### src/rtl/morph_pkg.sv
// Shared types and default geometry for the binary morphology frame sequencer.
package morph_pkg;

    typedef enum logic [2:0] {
        ST_IDLE  = 3'd0,
        ST_CLEAR = 3'd1,
        ST_RUN   = 3'd2,
        ST_FLUSH = 3'd3,
        ST_DONE  = 3'd4
    } state_t;

    typedef enum logic [1:0] {
        OP_BYPASS = 2'b00,
        OP_ERODE  = 2'b01,
        OP_DILATE = 2'b10,
        OP_RSVD   = 2'b11
    } op_t;

    localparam int DEF_H_ACT    = 640;
    localparam int DEF_V_ACT    = 480;
    localparam int DEF_CORE_LAT = 641;

    // The reserved encoding collapses to bypass so only three modes reach the datapath.
    function automatic op_t decode_op(input logic [1:0] sel);
        op_t op;
        case (sel)
            2'b01:   op = OP_ERODE;
            2'b10:   op = OP_DILATE;
            default: op = OP_BYPASS;
        endcase
        return op;
    endfunction

endpackage

### src/rtl/morph_pos_counter.sv
// Output raster position tracker: column/row counters with start-of-frame,
// end-of-line and border flags for the position of the next output.
module morph_pos_counter
    import morph_pkg::*;
#(
    parameter int H_ACT = DEF_H_ACT,
    parameter int V_ACT = DEF_V_ACT
)(
    input  logic i_clk,
    input  logic i_rst_n,
    input  logic i_clr,
    input  logic i_adv,
    output logic o_sof,
    output logic o_eol,
    output logic o_border
);

    localparam logic [9:0] COL_LAST = 10'(H_ACT - 1);
    localparam logic [8:0] ROW_LAST = 9'(V_ACT - 1);

    logic [8:0] r_row;
    logic [9:0] r_col;

    // Advance one position per emitted output, wrapping the column into the next row.
    always_ff @(posedge i_clk) begin
        if (!i_rst_n) begin
            r_row <= 9'd0;
            r_col <= 10'd0;
        end else if (i_clr) begin
            r_row <= 9'd0;
            r_col <= 10'd0;
        end else if (i_adv) begin
            if (r_col == COL_LAST) begin
                r_col <= 10'd0;
                r_row <= (r_row == ROW_LAST) ? 9'd0 : r_row + 9'd1;
            end else begin
                r_col <= r_col + 10'd1;
                r_row <= r_row;
            end
        end else begin
            r_row <= r_row;
            r_col <= r_col;
        end
    end

    assign o_sof    = (r_row == 9'd0) && (r_col == 10'd0);
    assign o_eol    = (r_col == COL_LAST);
    assign o_border = (r_row == 9'd0) || (r_row == ROW_LAST) ||
                      (r_col == 10'd0) || (r_col == COL_LAST);

endmodule

### src/rtl/morph_sequencer.sv
// Frame sequencer around an external 3x3 erosion core: feeds pixels, flushes the
// core pipeline, and emits a bordered erode/dilate (or bypass) result stream.
module morph_sequencer
    import morph_pkg::*;
#(
    parameter int H_ACT    = DEF_H_ACT,
    parameter int V_ACT    = DEF_V_ACT,
    parameter int CORE_LAT = DEF_CORE_LAT
)(
    input  logic       CLK,
    input  logic       RST,
    input  logic       start,
    input  logic [1:0] op_sel,
    input  logic       in_valid,
    input  logic       in_pixel,
    output logic       in_ready,
    output logic       core_clr,
    output logic       core_en,
    output logic       core_din,
    input  logic       core_dout,
    output logic       out_valid,
    output logic       out_pixel,
    output logic       out_sof,
    output logic       out_eol,
    output logic       busy,
    output logic       done
);

    localparam logic [18:0] FRAME_PIX = 19'(H_ACT * V_ACT);
    localparam logic [18:0] LAT       = 19'(CORE_LAT);

    state_t      r_state, w_next;
    op_t         r_op;
    logic [18:0] r_in_cnt, r_en_cnt, r_out_cnt;
    logic        w_ready, w_en, w_din, w_clr, w_xfer, w_emit, w_pix;
    logic        w_sof, w_eol, w_border;
    logic        r_out_valid, r_out_pixel, r_out_sof, r_out_eol, r_busy, r_done;

    // Next-state and core-side handshake decode.
    always_comb begin
        w_next  = r_state;
        w_ready = 1'b0;
        w_en    = 1'b0;
        w_din   = 1'b0;
        w_clr   = 1'b0;
        w_xfer  = 1'b0;
        case (r_state)
            ST_IDLE:  w_next = start ? ST_CLEAR : ST_IDLE;
            ST_CLEAR: begin
                w_clr  = 1'b1;
                w_next = ST_RUN;
            end
            ST_RUN: begin
                w_ready = 1'b1;
                w_xfer  = in_valid;
                if (r_op == OP_BYPASS) begin
                    w_en  = 1'b0;
                    w_din = 1'b0;
                end else begin
                    w_en  = in_valid;
                    w_din = (r_op == OP_DILATE) ? ~in_pixel : in_pixel;
                end
                if (in_valid && (r_in_cnt == FRAME_PIX - 19'd1)) begin
                    w_next = (r_op == OP_BYPASS) ? ST_DONE : ST_FLUSH;
                end else begin
                    w_next = ST_RUN;
                end
            end
            ST_FLUSH: begin
                w_en = 1'b1;
                if ((r_en_cnt >= LAT) && (r_out_cnt == FRAME_PIX - 19'd1)) begin
                    w_next = ST_DONE;
                end else begin
                    w_next = ST_FLUSH;
                end
            end
            ST_DONE:  w_next = ST_IDLE;
            default:  w_next = ST_IDLE;
        endcase
        w_emit = (r_op == OP_BYPASS) ? w_xfer : (w_en && (r_en_cnt >= LAT));
    end

    // Result pixel: dilation is erosion of the complement, so invert back on the way out.
    always_comb begin
        if (r_op == OP_BYPASS) begin
            w_pix = in_pixel;
        end else if (w_border) begin
            w_pix = 1'b0;
        end else if (r_op == OP_DILATE) begin
            w_pix = ~core_dout;
        end else begin
            w_pix = core_dout;
        end
    end

    // State register and op latch; op_sel is captured only on an accepted start.
    always_ff @(posedge CLK) begin
        if (!RST) begin
            r_state <= ST_IDLE;
            r_op    <= OP_BYPASS;
        end else begin
            r_state <= w_next;
            r_op    <= ((r_state == ST_IDLE) && start) ? decode_op(op_sel) : r_op;
        end
    end

    // Transfer, enable and output counters, zeroed in the CLEAR cycle.
    always_ff @(posedge CLK) begin
        if (!RST) begin
            r_in_cnt  <= 19'd0;
            r_en_cnt  <= 19'd0;
            r_out_cnt <= 19'd0;
        end else if (r_state == ST_CLEAR) begin
            r_in_cnt  <= 19'd0;
            r_en_cnt  <= 19'd0;
            r_out_cnt <= 19'd0;
        end else begin
            r_in_cnt  <= r_in_cnt  + {18'd0, w_xfer};
            r_en_cnt  <= r_en_cnt  + {18'd0, w_en};
            r_out_cnt <= r_out_cnt + {18'd0, w_emit};
        end
    end

    // Registered result stream and status.
    always_ff @(posedge CLK) begin
        if (!RST) begin
            r_out_valid <= 1'b0;
            r_out_pixel <= 1'b0;
            r_out_sof   <= 1'b0;
            r_out_eol   <= 1'b0;
            r_busy      <= 1'b0;
            r_done      <= 1'b0;
        end else begin
            r_out_valid <= w_emit;
            r_out_pixel <= w_emit & w_pix;
            r_out_sof   <= w_emit & w_sof;
            r_out_eol   <= w_emit & w_eol;
            r_busy      <= (w_next != ST_IDLE);
            r_done      <= (w_next == ST_DONE);
        end
    end

    morph_pos_counter #(
        .H_ACT (H_ACT),
        .V_ACT (V_ACT)
    ) u_pos (
        .i_clk    (CLK),
        .i_rst_n  (RST),
        .i_clr    (r_state == ST_CLEAR),
        .i_adv    (w_emit),
        .o_sof    (w_sof),
        .o_eol    (w_eol),
        .o_border (w_border)
    );

    // Core-side strobes are forced safe while reset is asserted.
    assign in_ready  = RST & w_ready;
    assign core_en   = RST & w_en;
    assign core_din  = RST & w_din;
    assign core_clr  = ~RST | w_clr;
    assign out_valid = r_out_valid;
    assign out_pixel = r_out_pixel;
    assign out_sof   = r_out_sof;
    assign out_eol   = r_out_eol;
    assign busy      = r_busy;
    assign done      = r_done;

endmodule

### config.mk
export PLATFORM = ihp-sg13g2
export DESIGN_NAME = morph_sequencer
export DESIGN_NICKNAME = d
export VERILOG_FILES = /design/src/rtl/morph_pkg.sv /design/src/rtl/morph_pos_counter.sv /design/src/rtl/morph_sequencer.sv
export SDC_FILE = /design/constraint.sdc
export NUM_CORES = 1
export LEC_CHECK = 0
export BUFFER_PORTS_ARGS = -buffer_cell sg13g2_buf_2
export CORE_MARGIN = 20
export CORE_UTILIZATION = 65
export CTS_BUF_LIST = sg13g2_buf_4 sg13g2_buf_8
export DETAILED_ROUTE_END_ITERATION = 12
export GPL_ROUTABILITY_DRIVEN = 1
export PLACE_DENSITY = 0.86
export SYNTH_ARGS = -nofsm -noshare
export SYNTH_HDL_FRONTEND = slang
export SYNTH_SLANG_ARGS = --single-unit
### constraint.sdc
create_clock -name CLK -period 3.9 [get_ports CLK]
set_clock_uncertainty 0.2 [all_clocks]
set_input_delay 0.195 -clock CLK [delete_from_list [all_inputs] [get_ports CLK]]
set_output_delay 0.195 -clock CLK [all_outputs]
set_load 0.02 [all_outputs]
==> results of run 1 <==
[registers in the layout, indices dropped and copies added (netlist names)]
name / count
out_sof: 1
u_pos.r_col: 10
out_eol: 1
r_state: 3
busy: 1
out_pixel: 1
r_in_cnt: 19
r_out_cnt: 19
r_en_cnt: 19
out_valid: 1
u_pos.r_row: 9
r_op: 2
[placed cells by master (no fill, tap or decap), types with 4 or more instances in the layout]
master and n:
mux2_1 31, a21oi_1 22, and3_1 5, inv_1 37, nor4_2 4, nor3_1 38
or3_1 8, tiehi 86, nand3_1 33, dlygate4sd3_1 8, nor2_1 81, and4_1 6
buf_8 16, buf_2 17, xor2_1 22, o21ai_1 21, dfrbpq_1 86, nand2b_1 9
or4_1 4, xnor2_1 8, buf_1 32, nand2_1 25, nand4_1 27, and2_1 33
nor4_1 15
[per-stage QoR]
| step | power [mW] | setup slack [ns] | instance area [µm²] | hold WS [ns] | std cells |
|---|---|---|---|---|---|
| 3_3_place_gp | 1.29 | 1.96 | 9580 | 0.113 | 654 |
| 4_1_cts | 1.83 | 1.62 | 10200 | 0.133 | 689 |
| 3_5_place_dp | 1.29 | 1.90 | 9580 | 0.122 | 654 |
| 6_report | 1.83 | 1.63 | 10200 | 0.136 | 689 |
| 5_1_grt | 1.88 | 1.49 | 10200 | 0.156 | 689 |
| 2_1_floorplan | 1.27 | 2.42 | 9610 | 0.0912 | 641 |
[worst max-delay path: cells and delay by family]
family / cells / cell delay (ns)
buffers and inverters: 9 / 1.42
AO/OA/AOI/OAI: 1 / 0.25
[layout make-up]
class | instances | area [µm²]
clock buffer | 17 | 392
inverter | 28 | 154
sequential | 86 | 4210
tie | 86 | 624
clock inverter | 10 | 54.4
timing repair buffer | 57 | 517
fill | 571 | 3120
multi-input combinational | 405 | 4200
[power by group]
part,switching [mW],internal (mW)
Combinational,0.0576,0.0225
Clock,0.226,0.317
Sequential,0.00346,1.20
[repair_timing]
item,4_1_cts,5_1_grt
hold buffers,8,0
setup buffers,0,0
hold endpoints to repair,12,0
[layer usage]
layer	global-route usage	wire (µm)	vias to the layer above
Metal3	0.110	5280	160
Metal2	0.236	8490	1868
Metal1	-	-	2153
Metal5	0	12	-
Metal4	0.000373	641	2
[kinds of logic after synthesis]
logic type | after synthesis
flip-flops | 86
multiplexers | 31
XOR/XNOR | 30
buffers and inverters | 64
other | 1
AO/OA/AOI/OAI | 46
AND/OR/NAND/NOR | 298
[path summary, 6_finish.rpt]
| check | startpoint | to | slack (ns) |
|---|---|---|---|
| max | RST | core_clr | 1.63 |
| min | r_out_cnt[4]$_SDFF_PP0_ | r_out_cnt[4]$_SDFF_PP0_ | 0.14 |
| max reg2reg | r_en_cnt[4]$_SDFF_PP0_ | u_pos.r_col[9]$_SDFFE_PP0P_ | 1.87 |
| min reg2reg | r_out_cnt[4]$_SDFF_PP0_ | r_out_cnt[4]$_SDFF_PP0_ | 0.14 |
==> impl_metrics.py, run 1 <==
metrics = {
    "worst_setup_path": {
        "cp-end-kind": "output port",
        "cpMostUsedCell": "buf_1",
        "criticalPathCategory": "input pin to output port",
        "worst_ep_required_time_ns": 3.50,
        "cp_data_arrival_time_ns": 1.87,
        "slowest_stage": "dlygate4sd3_1",
        "path_max_fanout": 8,
        "critPathLaunchType": "input pin",
        "max_stage_delay_ns": 0.35,
        "cp_cell_sequence": "dlygate4sd3_1 -> buf_2 -> inv_1 -> a21oi_1 -> inv_2 -> buf_1 -> buf_1 -> buf_1 -> buf_1 -> buf_2",
        "rr_worst_depth": 8,
    },
    "die": {
        "die_x_um": 158,
        "row_count": 30,
        "ios": 18,
        "nWellTaps": 0,
        "coreArea_um2": 13300,
        "fp.dieH_um": 158,
        "start_util": 0.677,
        "dieArea_um2": 24800,
    },
    "route": {
        "wl_mm": 14.4,
        "drt_iter0_markers": 276,
        "vias": 4183,
        "viasPerCell": 6.07,
        "avgRoutedWirePerCell_um": 20.9,
        "drc_errors": 0,
        "ant_nets": 0,
        "first_pass_iters": 4,
    },
    "timing": {
        "hold_violations": 0,
        "fmax_ghz": 0.441,
        "worst_pin_slew_ns": 0.481,
        "relSlewSlack": 0.808,
        "slew_violations": 0,
        "drv_fanout": 1,
        "tns_ns": 0,
        "setup_viol": 0,
        "rsz0062_at_grt": "false",
        "fin_crit_sh": 0.581,
        "min_period_ns": 2.27,
    },
    "synth": {
        "syn_avg_cell_area_um2": 16.2,
        "synthCells": 556,
        "netlist_area_um2": 8990,
        "ys.flop_type": "dfrbpq_1",
        "synth_seq_cells": 86,
        "yosysMostFrequentCell": "dfrbpq_1",
        "synthSimpleGateAreaFrac": 0.308,
        "yosysWarnings": 1,
        "synth-compound-area-share": 0.0480,
        "synth_mux_area_frac": 0.0626,
        "synth_top_area_cell": "dfrbpq_1",
        "ys_top_cells_by_count": "86 x dfrbpq_1, 81 x nor2_1, 38 x nor3_1, 33 x and2_1, 33 x nand3_1",
        "netlist_top_cells_area": "dfrbpq_1 47%, nor2_1 6.5%, mux2_1 6.3%, nor3_1 3.8%, xor2_1 3.6%",
        "synth_top_area_share": 0.469,
        "seq_area_frac_synth": 0.469,
        "synth.distinct_cells": 36,
        "synth_comb_area_leader": "simple AND/OR/NAND/NOR gates",
        "synth-xor-area-share": 0.0484,
    },
    "hold_path": {
        "hold_class": "flip-flop to flip-flop",
        "whs_path_depth": 2,
    },
    "placed_design": {
        "dp.final_hpwl_mm": 10.9,
        "portBuffers": 17,
        "gp_congestion": 0.474,
    },
    "final_layout": {
        "utilization": 0.765,
        "nNetsFinal": 689,
        "drive_gt1_frac": 0.0682,
        "num_antenna_cells": 0,
        "syn_to_final_growth_pct": 13.0,
    },
    "clock_tree": {
        "cts-buffers-inserted": 17,
        "clk_latency_ns": 0.34,
        "htree_levels": 4,
        "clock_path_buffers": 2,
        "root_buffer": "buf_4",
        "clkTransAtPathRegs_ns": 0.03,
        "cts_resized": 0,
        "cts_tree": "done",
        "cts_num_sinks": 86,
    },
    "outcome": {
        "run_status": "finished with violations",
        "violations": "fanout limit",
    },
    "pwr": {
        "p_leak_nw": 246,
        "peakVddDrop_mv": 2.21,
        "power.density_nw_per_um2": 180,
    },
    "global_routing": {
        "grt_pass1_vias": 4021,
        "track_usage": 0.0827,
        "grt_max_degree": 17,
        "overflow": 0,
        "antenna_found_initial": 0,
        "grt_pass1_wl_mm": 23.9,
    },
    "flow_run": {
        "maxCapViolCount": 0,
    },
}
Note: power is estimated with default switching activity, not from simulation.
==> inputs of run 2 (changes only) <==
- CORE_UTILIZATION: 65 -> 63
- PLACE_DENSITY: 0.86 -> 0.84
- clock period: 3.9 -> 2.1 ns (I/O delays scaled with it)
==> run 2 against run 1 <==
  * The run still ends with fanout limit unresolved
  * Combinational power up 100%
  * Die area grew 2.4%
  * Clock power grew 86%
  * Register-to-register slack worse by 1.8 ns
  * Total power grew 86%
  * Wire length fell by 1.0%
  * Non-clock buffer count rose by 13
  * Largest cell class unchanged
==> impl_metrics.py, run 2 (synthesis gave the netlist of run 1 again) <==
metrics = {
    "timing": {
        "hold_violations": 0,
        "fmax_ghz": 0.491,
        "worst_slack_ns": 0.0633,
        "relSlewSlack": 0.853,
        "fin_crit_sh": 0.970,
        "rsz0062_at_grt": "false",
        "holdWs_ns": 0.134,
        "drv_fanout": 1,
        "worst_pin_slew_ns": 0.368,
        "setup_viol": 0,
        "min_period_ns": 2.04,
        "tns_ns": 0,
        "slew_violations": 0,
    },
    "worst_setup_path": {
        "critPathLaunchType": "flip-flop",
        "path_max_fanout": 7,
        "cp-end-kind": "flip-flop",
        "worst_ep_required_time_ns": 2.12,
        "criticalPathCategory": "flip-flop to flip-flop",
        "cp_data_arrival_time_ns": 2.05,
    },
    "global_routing": {
        "metal4_usage": 0.00142,
        "antenna_found_initial": 0,
        "track_usage": 0.0789,
        "grt_pass1_vias": 4106,
        "metal2_usage": 0.215,
        "grt_pass1_wl_mm": 24.2,
        "grt_max_degree": 17,
        "grt.busiest_layer": "Metal2",
        "grtUsagemetal3": 0.112,
        "overflow": 0,
    },
    "die": {
        "start_util": 0.666,
        "die_x_um": 159,
        "row_count": 30,
        "ios": 18,
        "coreArea_um2": 13500,
        "fp.dieH_um": 159,
        "nWellTaps": 0,
        "dieArea_um2": 25400,
    },
    "final_layout": {
        "num_antenna_cells": 0,
        "reg.largest.list": "r_en_cnt: 19 flops, r_in_cnt: 19 flops, r_out_cnt: 19 flops",
        "final_cell_area_um2": 10300,
        "syn_to_final_growth_pct": 14.5,
        "final_cell_mix": "86 x dfrbpq_1, 86 x tiehi, 81 x nor2_1",
        "nNetsFinal": 702,
        "fill_cells": 600,
        "utilization": 0.762,
        "drive_gt1_frac": 0.0684,
    },
    "route": {
        "drt_iter0_markers": 251,
        "viasPerCell": 5.87,
        "drc_errors": 0,
        "wl_mm": 14.3,
        "vias": 4118,
        "ant_nets": 0,
        "first_pass_iters": 4,
        "avgRoutedWirePerCell_um": 20.3,
    },
    "clock_tree": {
        "cts-buffers-inserted": 17,
        "cts_num_sinks": 86,
        "clkTransAtPathRegs_ns": 0.04,
        "clk_latency_ns": 0.34,
        "cts_tree": "done",
        "root_buffer": "buf_4",
        "htree_levels": 4,
        "clock_path_buffers": 2,
    },
    "placed_design": {
        "placed_cell_area_um2": 9640,
        "place_ws_ns": 0.351,
        "gp_congestion": 0.479,
        "portBuffers": 17,
        "dp.final_hpwl_mm": 10.6,
    },
    "outcome": {
        "run_status": "finished with violations",
        "violations": "fanout limit",
    },
    "pwr": {
        "peakVddDrop_mv": 4.92,
        "power.density_nw_per_um2": 331,
        "p_leak_nw": 248,
    },
    "hold_path": {
        "hold_class": "flip-flop to flip-flop",
    },
    "flow_run": {
        "maxCapViolCount": 0,
    },
}
-- run 2: cell count changes in the layout (fill, tap and decap cells not counted) --
cell | previous run | this run
buf_1 | 32 | 41
dlygate4sd3_1 | 8 | 12
inv_1 | 37 | 36
inv_2 | 1 | 2
-- run 2: path summary, 6_finish.rpt --
check	startpoint	endpoint	slack (ns)	depth (start not counted)
worst max-delay path	r_state[0]$_SDFF_PN0_	r_op[0]$_SDFFE_PN0P_	0.06	8
worst min-delay path	r_in_cnt[11]$_SDFF_PP0_	r_in_cnt[11]$_SDFF_PP0_	0.13	2
worst max register to register	r_state[0]$_SDFF_PN0_	r_op[0]$_SDFFE_PN0P_	0.06	8
worst min register to register	r_in_cnt[11]$_SDFF_PP0_	r_in_cnt[11]$_SDFF_PP0_	0.13	2
-- run 2: metal layers --
layer / vias to the layer above / wire length [µm]
Metal2: 1810 / 8150
Metal3: 129 / 5580
Metal5: - / 0
Metal4: 0 / 554
Metal1: 2179 / -
-- run 2: cell type report --
cell class / instances / area, µm² / area share
flip-flops and latches: 86 / 4210 / 0.409
multi-input cells: 405 / 4200 / 0.408
repair buffers: 70 / 648 / 0.0630
tie cells: 86 / 624 / 0.0607
clock buffers: 17 / 392 / 0.0381
inverters: 28 / 156 / 0.0152
clock inverters: 10 / 54.4 / 0.00529
-- run 2: repair_timing --
item / 4_1_cts / 5_1_grt
setup buffers: 0 / 1
endpoints found under the setup margin: 0 / 2
resized for setup: 0 / 1
hold buffers: 12 / 0
endpoints found under the hold margin: 14 / 0
-- run 2: where the power goes --
part | switching [mW] | total, mW | internal, mW
clock network | 0.422 | 1.01 | 0.588
logic | 0.109 | 0.160 | 0.0503
registers | 0.00703 | 2.23 | 2.23
total | 0.538 | 3.40 | 2.87
-- run 2: stage by stage --
stage | instances | total power, mW
2_1_floorplan | 641 | 2.37
3_3_place_gp | 662 | 2.39
3_5_place_dp | 662 | 2.40
4_1_cts | 701 | 3.42
5_1_grt | 702 | 3.50
6_report | 702 | 3.40
-- run 2: critical path, stage by stage, from the launching register on --
cell	delay, ns
dfrbpq_1	0.22
buf_1	0.15
inv_2	0.08
nand3_1	0.19
nor3_1	0.14
dlygate4sd3_1	0.41
a21oi_1	0.04
dlygate4sd3_1	0.42
nor2_1	0.06
==> inputs of run 3 (changes only) <==
==> constraint.sdc (replaced) <==
create_clock -name CLK -period 2.1 [get_ports CLK]
set_clock_uncertainty 0.2 [all_clocks]
set_input_delay 0.105 -clock CLK [delete_from_list [all_inputs] [get_ports CLK]]
set_output_delay 0.105 -clock CLK [all_outputs]
set_load 0.01 [all_outputs]
==> run 3 against run 2 <==
  * The flow still finishes with violations (fanout limit)
  * Core utilization grew 0.11 points
  * Wire length grew 0.84%
  * Sequential share of layout area shrank 0.058 points
  * Maximum frequency grew 3.9%
  * Design area grew 0.14%
==> impl_metrics.py, run 3 (synthesis gave the netlist of run 1 again) <==
metrics = {
    "outcome": {
        "run_status": "finished with violations",
        "violations": "fanout limit",
    },
    "worst_setup_path": {
        "reg2reg_from": "r_state[0]$_SDFF_PN0_",
        "rr_worst_depth": 9,
        "cp_data_arrival_time_ns": 1.96,
        "cpLargestDelayFamily": "buffers and inverters",
        "critPathLaunchType": "flip-flop",
        "cp-end-kind": "flip-flop",
        "path_max_fanout": 7,
        "worst_ep_required_time_ns": 2.10,
        "r2r-end": "r_op[0]$_SDFFE_PN0P_",
        "r2r_slack_ns": 0.14,
        "slowest_stage": "dlygate4sd3_1",
        "cpMostUsedCell": "dlygate4sd3_1",
        "max_stage_delay_ns": 0.39,
        "cp_cell_sequence": "buf_2 -> inv_1 -> nand3_1 -> buf_4 -> nor3_1 -> dlygate4sd3_1 -> a21oi_1 -> dlygate4sd3_1 -> nor2_1",
        "crit_buf_inv": 5,
        "criticalPathCategory": "flip-flop to flip-flop",
    },
    "route": {
        "drc_errors": 0,
        "viasPerCell": 5.85,
        "vias": 4115,
        "route.metal3.wl_mm": 5.70,
        "avgRoutedWirePerCell_um": 20.5,
        "ant_nets": 0,
        "metal2Wirelength_mm": 8.17,
        "drt_iter0_markers": 262,
        "wl_metal4_um": 539,
        "top_layer_used": "Metal4",
        "first_pass_iters": 4,
        "wl_mm": 14.4,
    },
    "global_routing": {
        "grt_pass1_wl_mm": 24.1,
        "grt_max_degree": 17,
        "grt_pass1_vias": 4101,
        "antenna_found_initial": 0,
        "track_usage": 0.0785,
        "overflow": 0,
    },
    "pwr": {
        "peakVddDrop_mv": 5.30,
        "power.density_nw_per_um2": 330,
        "p_leak_nw": 251,
        "finalPower_mw": 3.40,
    },
    "timing": {
        "relSlewSlack": 0.852,
        "fin_crit_sh": 0.934,
        "rsz0062_at_grt": "false",
        "slew_violations": 0,
        "drv_fanout": 1,
        "tns_ns": 0,
        "hold_violations": 0,
        "setup_viol": 0,
        "worst_pin_slew_ns": 0.372,
        "fmax_ghz": 0.510,
        "min_period_ns": 1.96,
    },
    "die": {
        "die_x_um": 159,
        "row_count": 30,
        "dieArea_um2": 25400,
        "nWellTaps": 0,
        "coreArea_um2": 13500,
        "start_util": 0.666,
        "ios": 18,
        "fp.dieH_um": 159,
    },
    "placed_design": {
        "dp.final_hpwl_mm": 10.8,
        "gp_congestion": 0.478,
        "portBuffers": 17,
    },
    "hold_path": {
        "whs_path_depth": 2,
        "hold-path-endpoint": "r_in_cnt[11]$_SDFF_PP0_",
        "hp-start": "r_in_cnt[11]$_SDFF_PP0_",
        "hold_class": "flip-flop to flip-flop",
    },
    "clock_tree": {
        "root_buffer": "buf_4",
        "clkTransAtPathRegs_ns": 0.03,
        "clock_path_buffers": 2,
        "clk_latency_ns": 0.33,
        "htree_levels": 4,
        "cts-buffers-inserted": 17,
        "cts_tree": "done",
        "cts_num_sinks": 86,
    },
    "final_layout": {
        "final_cell_mix": "86 x dfrbpq_1, 86 x tiehi, 81 x nor2_1",
        "fill_cells": 581,
        "drive_gt1_frac": 0.0697,
        "num_antenna_cells": 0,
        "nNetsFinal": 703,
        "syn_to_final_growth_pct": 14.6,
        "reg.largest.list": "r_en_cnt: 19 flops, r_in_cnt: 19 flops, r_out_cnt: 19 flops",
    },
    "flow_run": {
        "maxCapViolCount": 0,
    },
}
run 3: cell types whose count changed in the layout (fill, tap and decap cells not counted):
cell	previous run	this run
buf_1	41	40
buf_2	17	18
buf_4	1	2
inv_1	36	37
inv_2	2	1
run 3: layout make-up:
type                    count  area, µm²  area share
inverters                  28        154      0.0150
tie cells                  86        624      0.0606
clock inverters            10       54.4     0.00528
repair buffers             71        664      0.0644
multi-input cells         405       4200       0.408
flip-flops and latches     86       4210       0.409
clock buffers              17        392      0.0380
run 3: per-stage QoR:
step | cell area [µm²] | utilization | cells | setup slack [ns] | hold slack (ns)
CTS | 10300 | 0.762 | 702 | 0.106 | 0.133
detailed placement | 9650 | 0.715 | 663 | 0.329 | 0.0994
floorplan | 9610 | - | 641 | 0.648 | 0.00827
global placement | 9650 | 0.715 | 663 | 0.405 | 0.102
finish | 10300 | 0.763 | 703 | 0.139 | 0.132
global route | 10300 | 0.763 | 703 | 0.0339 | 0.152
run 3: worst max path at each step:
stage,from,end,cells after the start
2_1_floorplan,r_en_cnt[0]$_SDFF_PP0_,u_pos.r_col[7]$_SDFFE_PP0P_,8
3_3_place_gp,r_state[1]$_SDFF_PN0_,r_en_cnt[12]$_SDFF_PP0_,7
3_5_place_dp,r_state[1]$_SDFF_PN0_,r_en_cnt[14]$_SDFF_PP0_,7
4_1_cts,r_state[0]$_SDFF_PN0_,r_op[0]$_SDFFE_PN0P_,8
5_1_grt,r_state[0]$_SDFF_PN0_,r_op[0]$_SDFFE_PN0P_,9
6_report,r_state[0]$_SDFF_PN0_,r_op[0]$_SDFFE_PN0P_,9
run 3: what timing repair did:
action                                  in CTS  in global routing
hold buffers                                12                  0
endpoints found under the setup margin       0                  2
setup buffers                                0                  1
resized for setup                            0                  1
hold endpoints to repair                    13                  0
run 3: worst min-delay path: cells and delay by family, from the launching register on:
| kind | cells | cell delay (ns) |
|---|---|---|
| AO/OA/AOI/OAI | 2 | 0.10 |
| flip-flops | 1 | 0.20 |
run 3: power by group:
part	switching [mW]	internal, mW	total (mW)
logic	0.110	0.0520	0.162
clock network	0.415	0.588	1.00
registers	0.00733	2.23	2.23
total	0.533	2.87	3.40
run 3: per-layer routing:
metal | global-route usage | vias up
Metal5 | 0 | -
Metal2 | 0.212 | 1800
Metal3 | 0.112 | 128
Metal1 | - | 2187
Metal4 | 0.00213 | 0
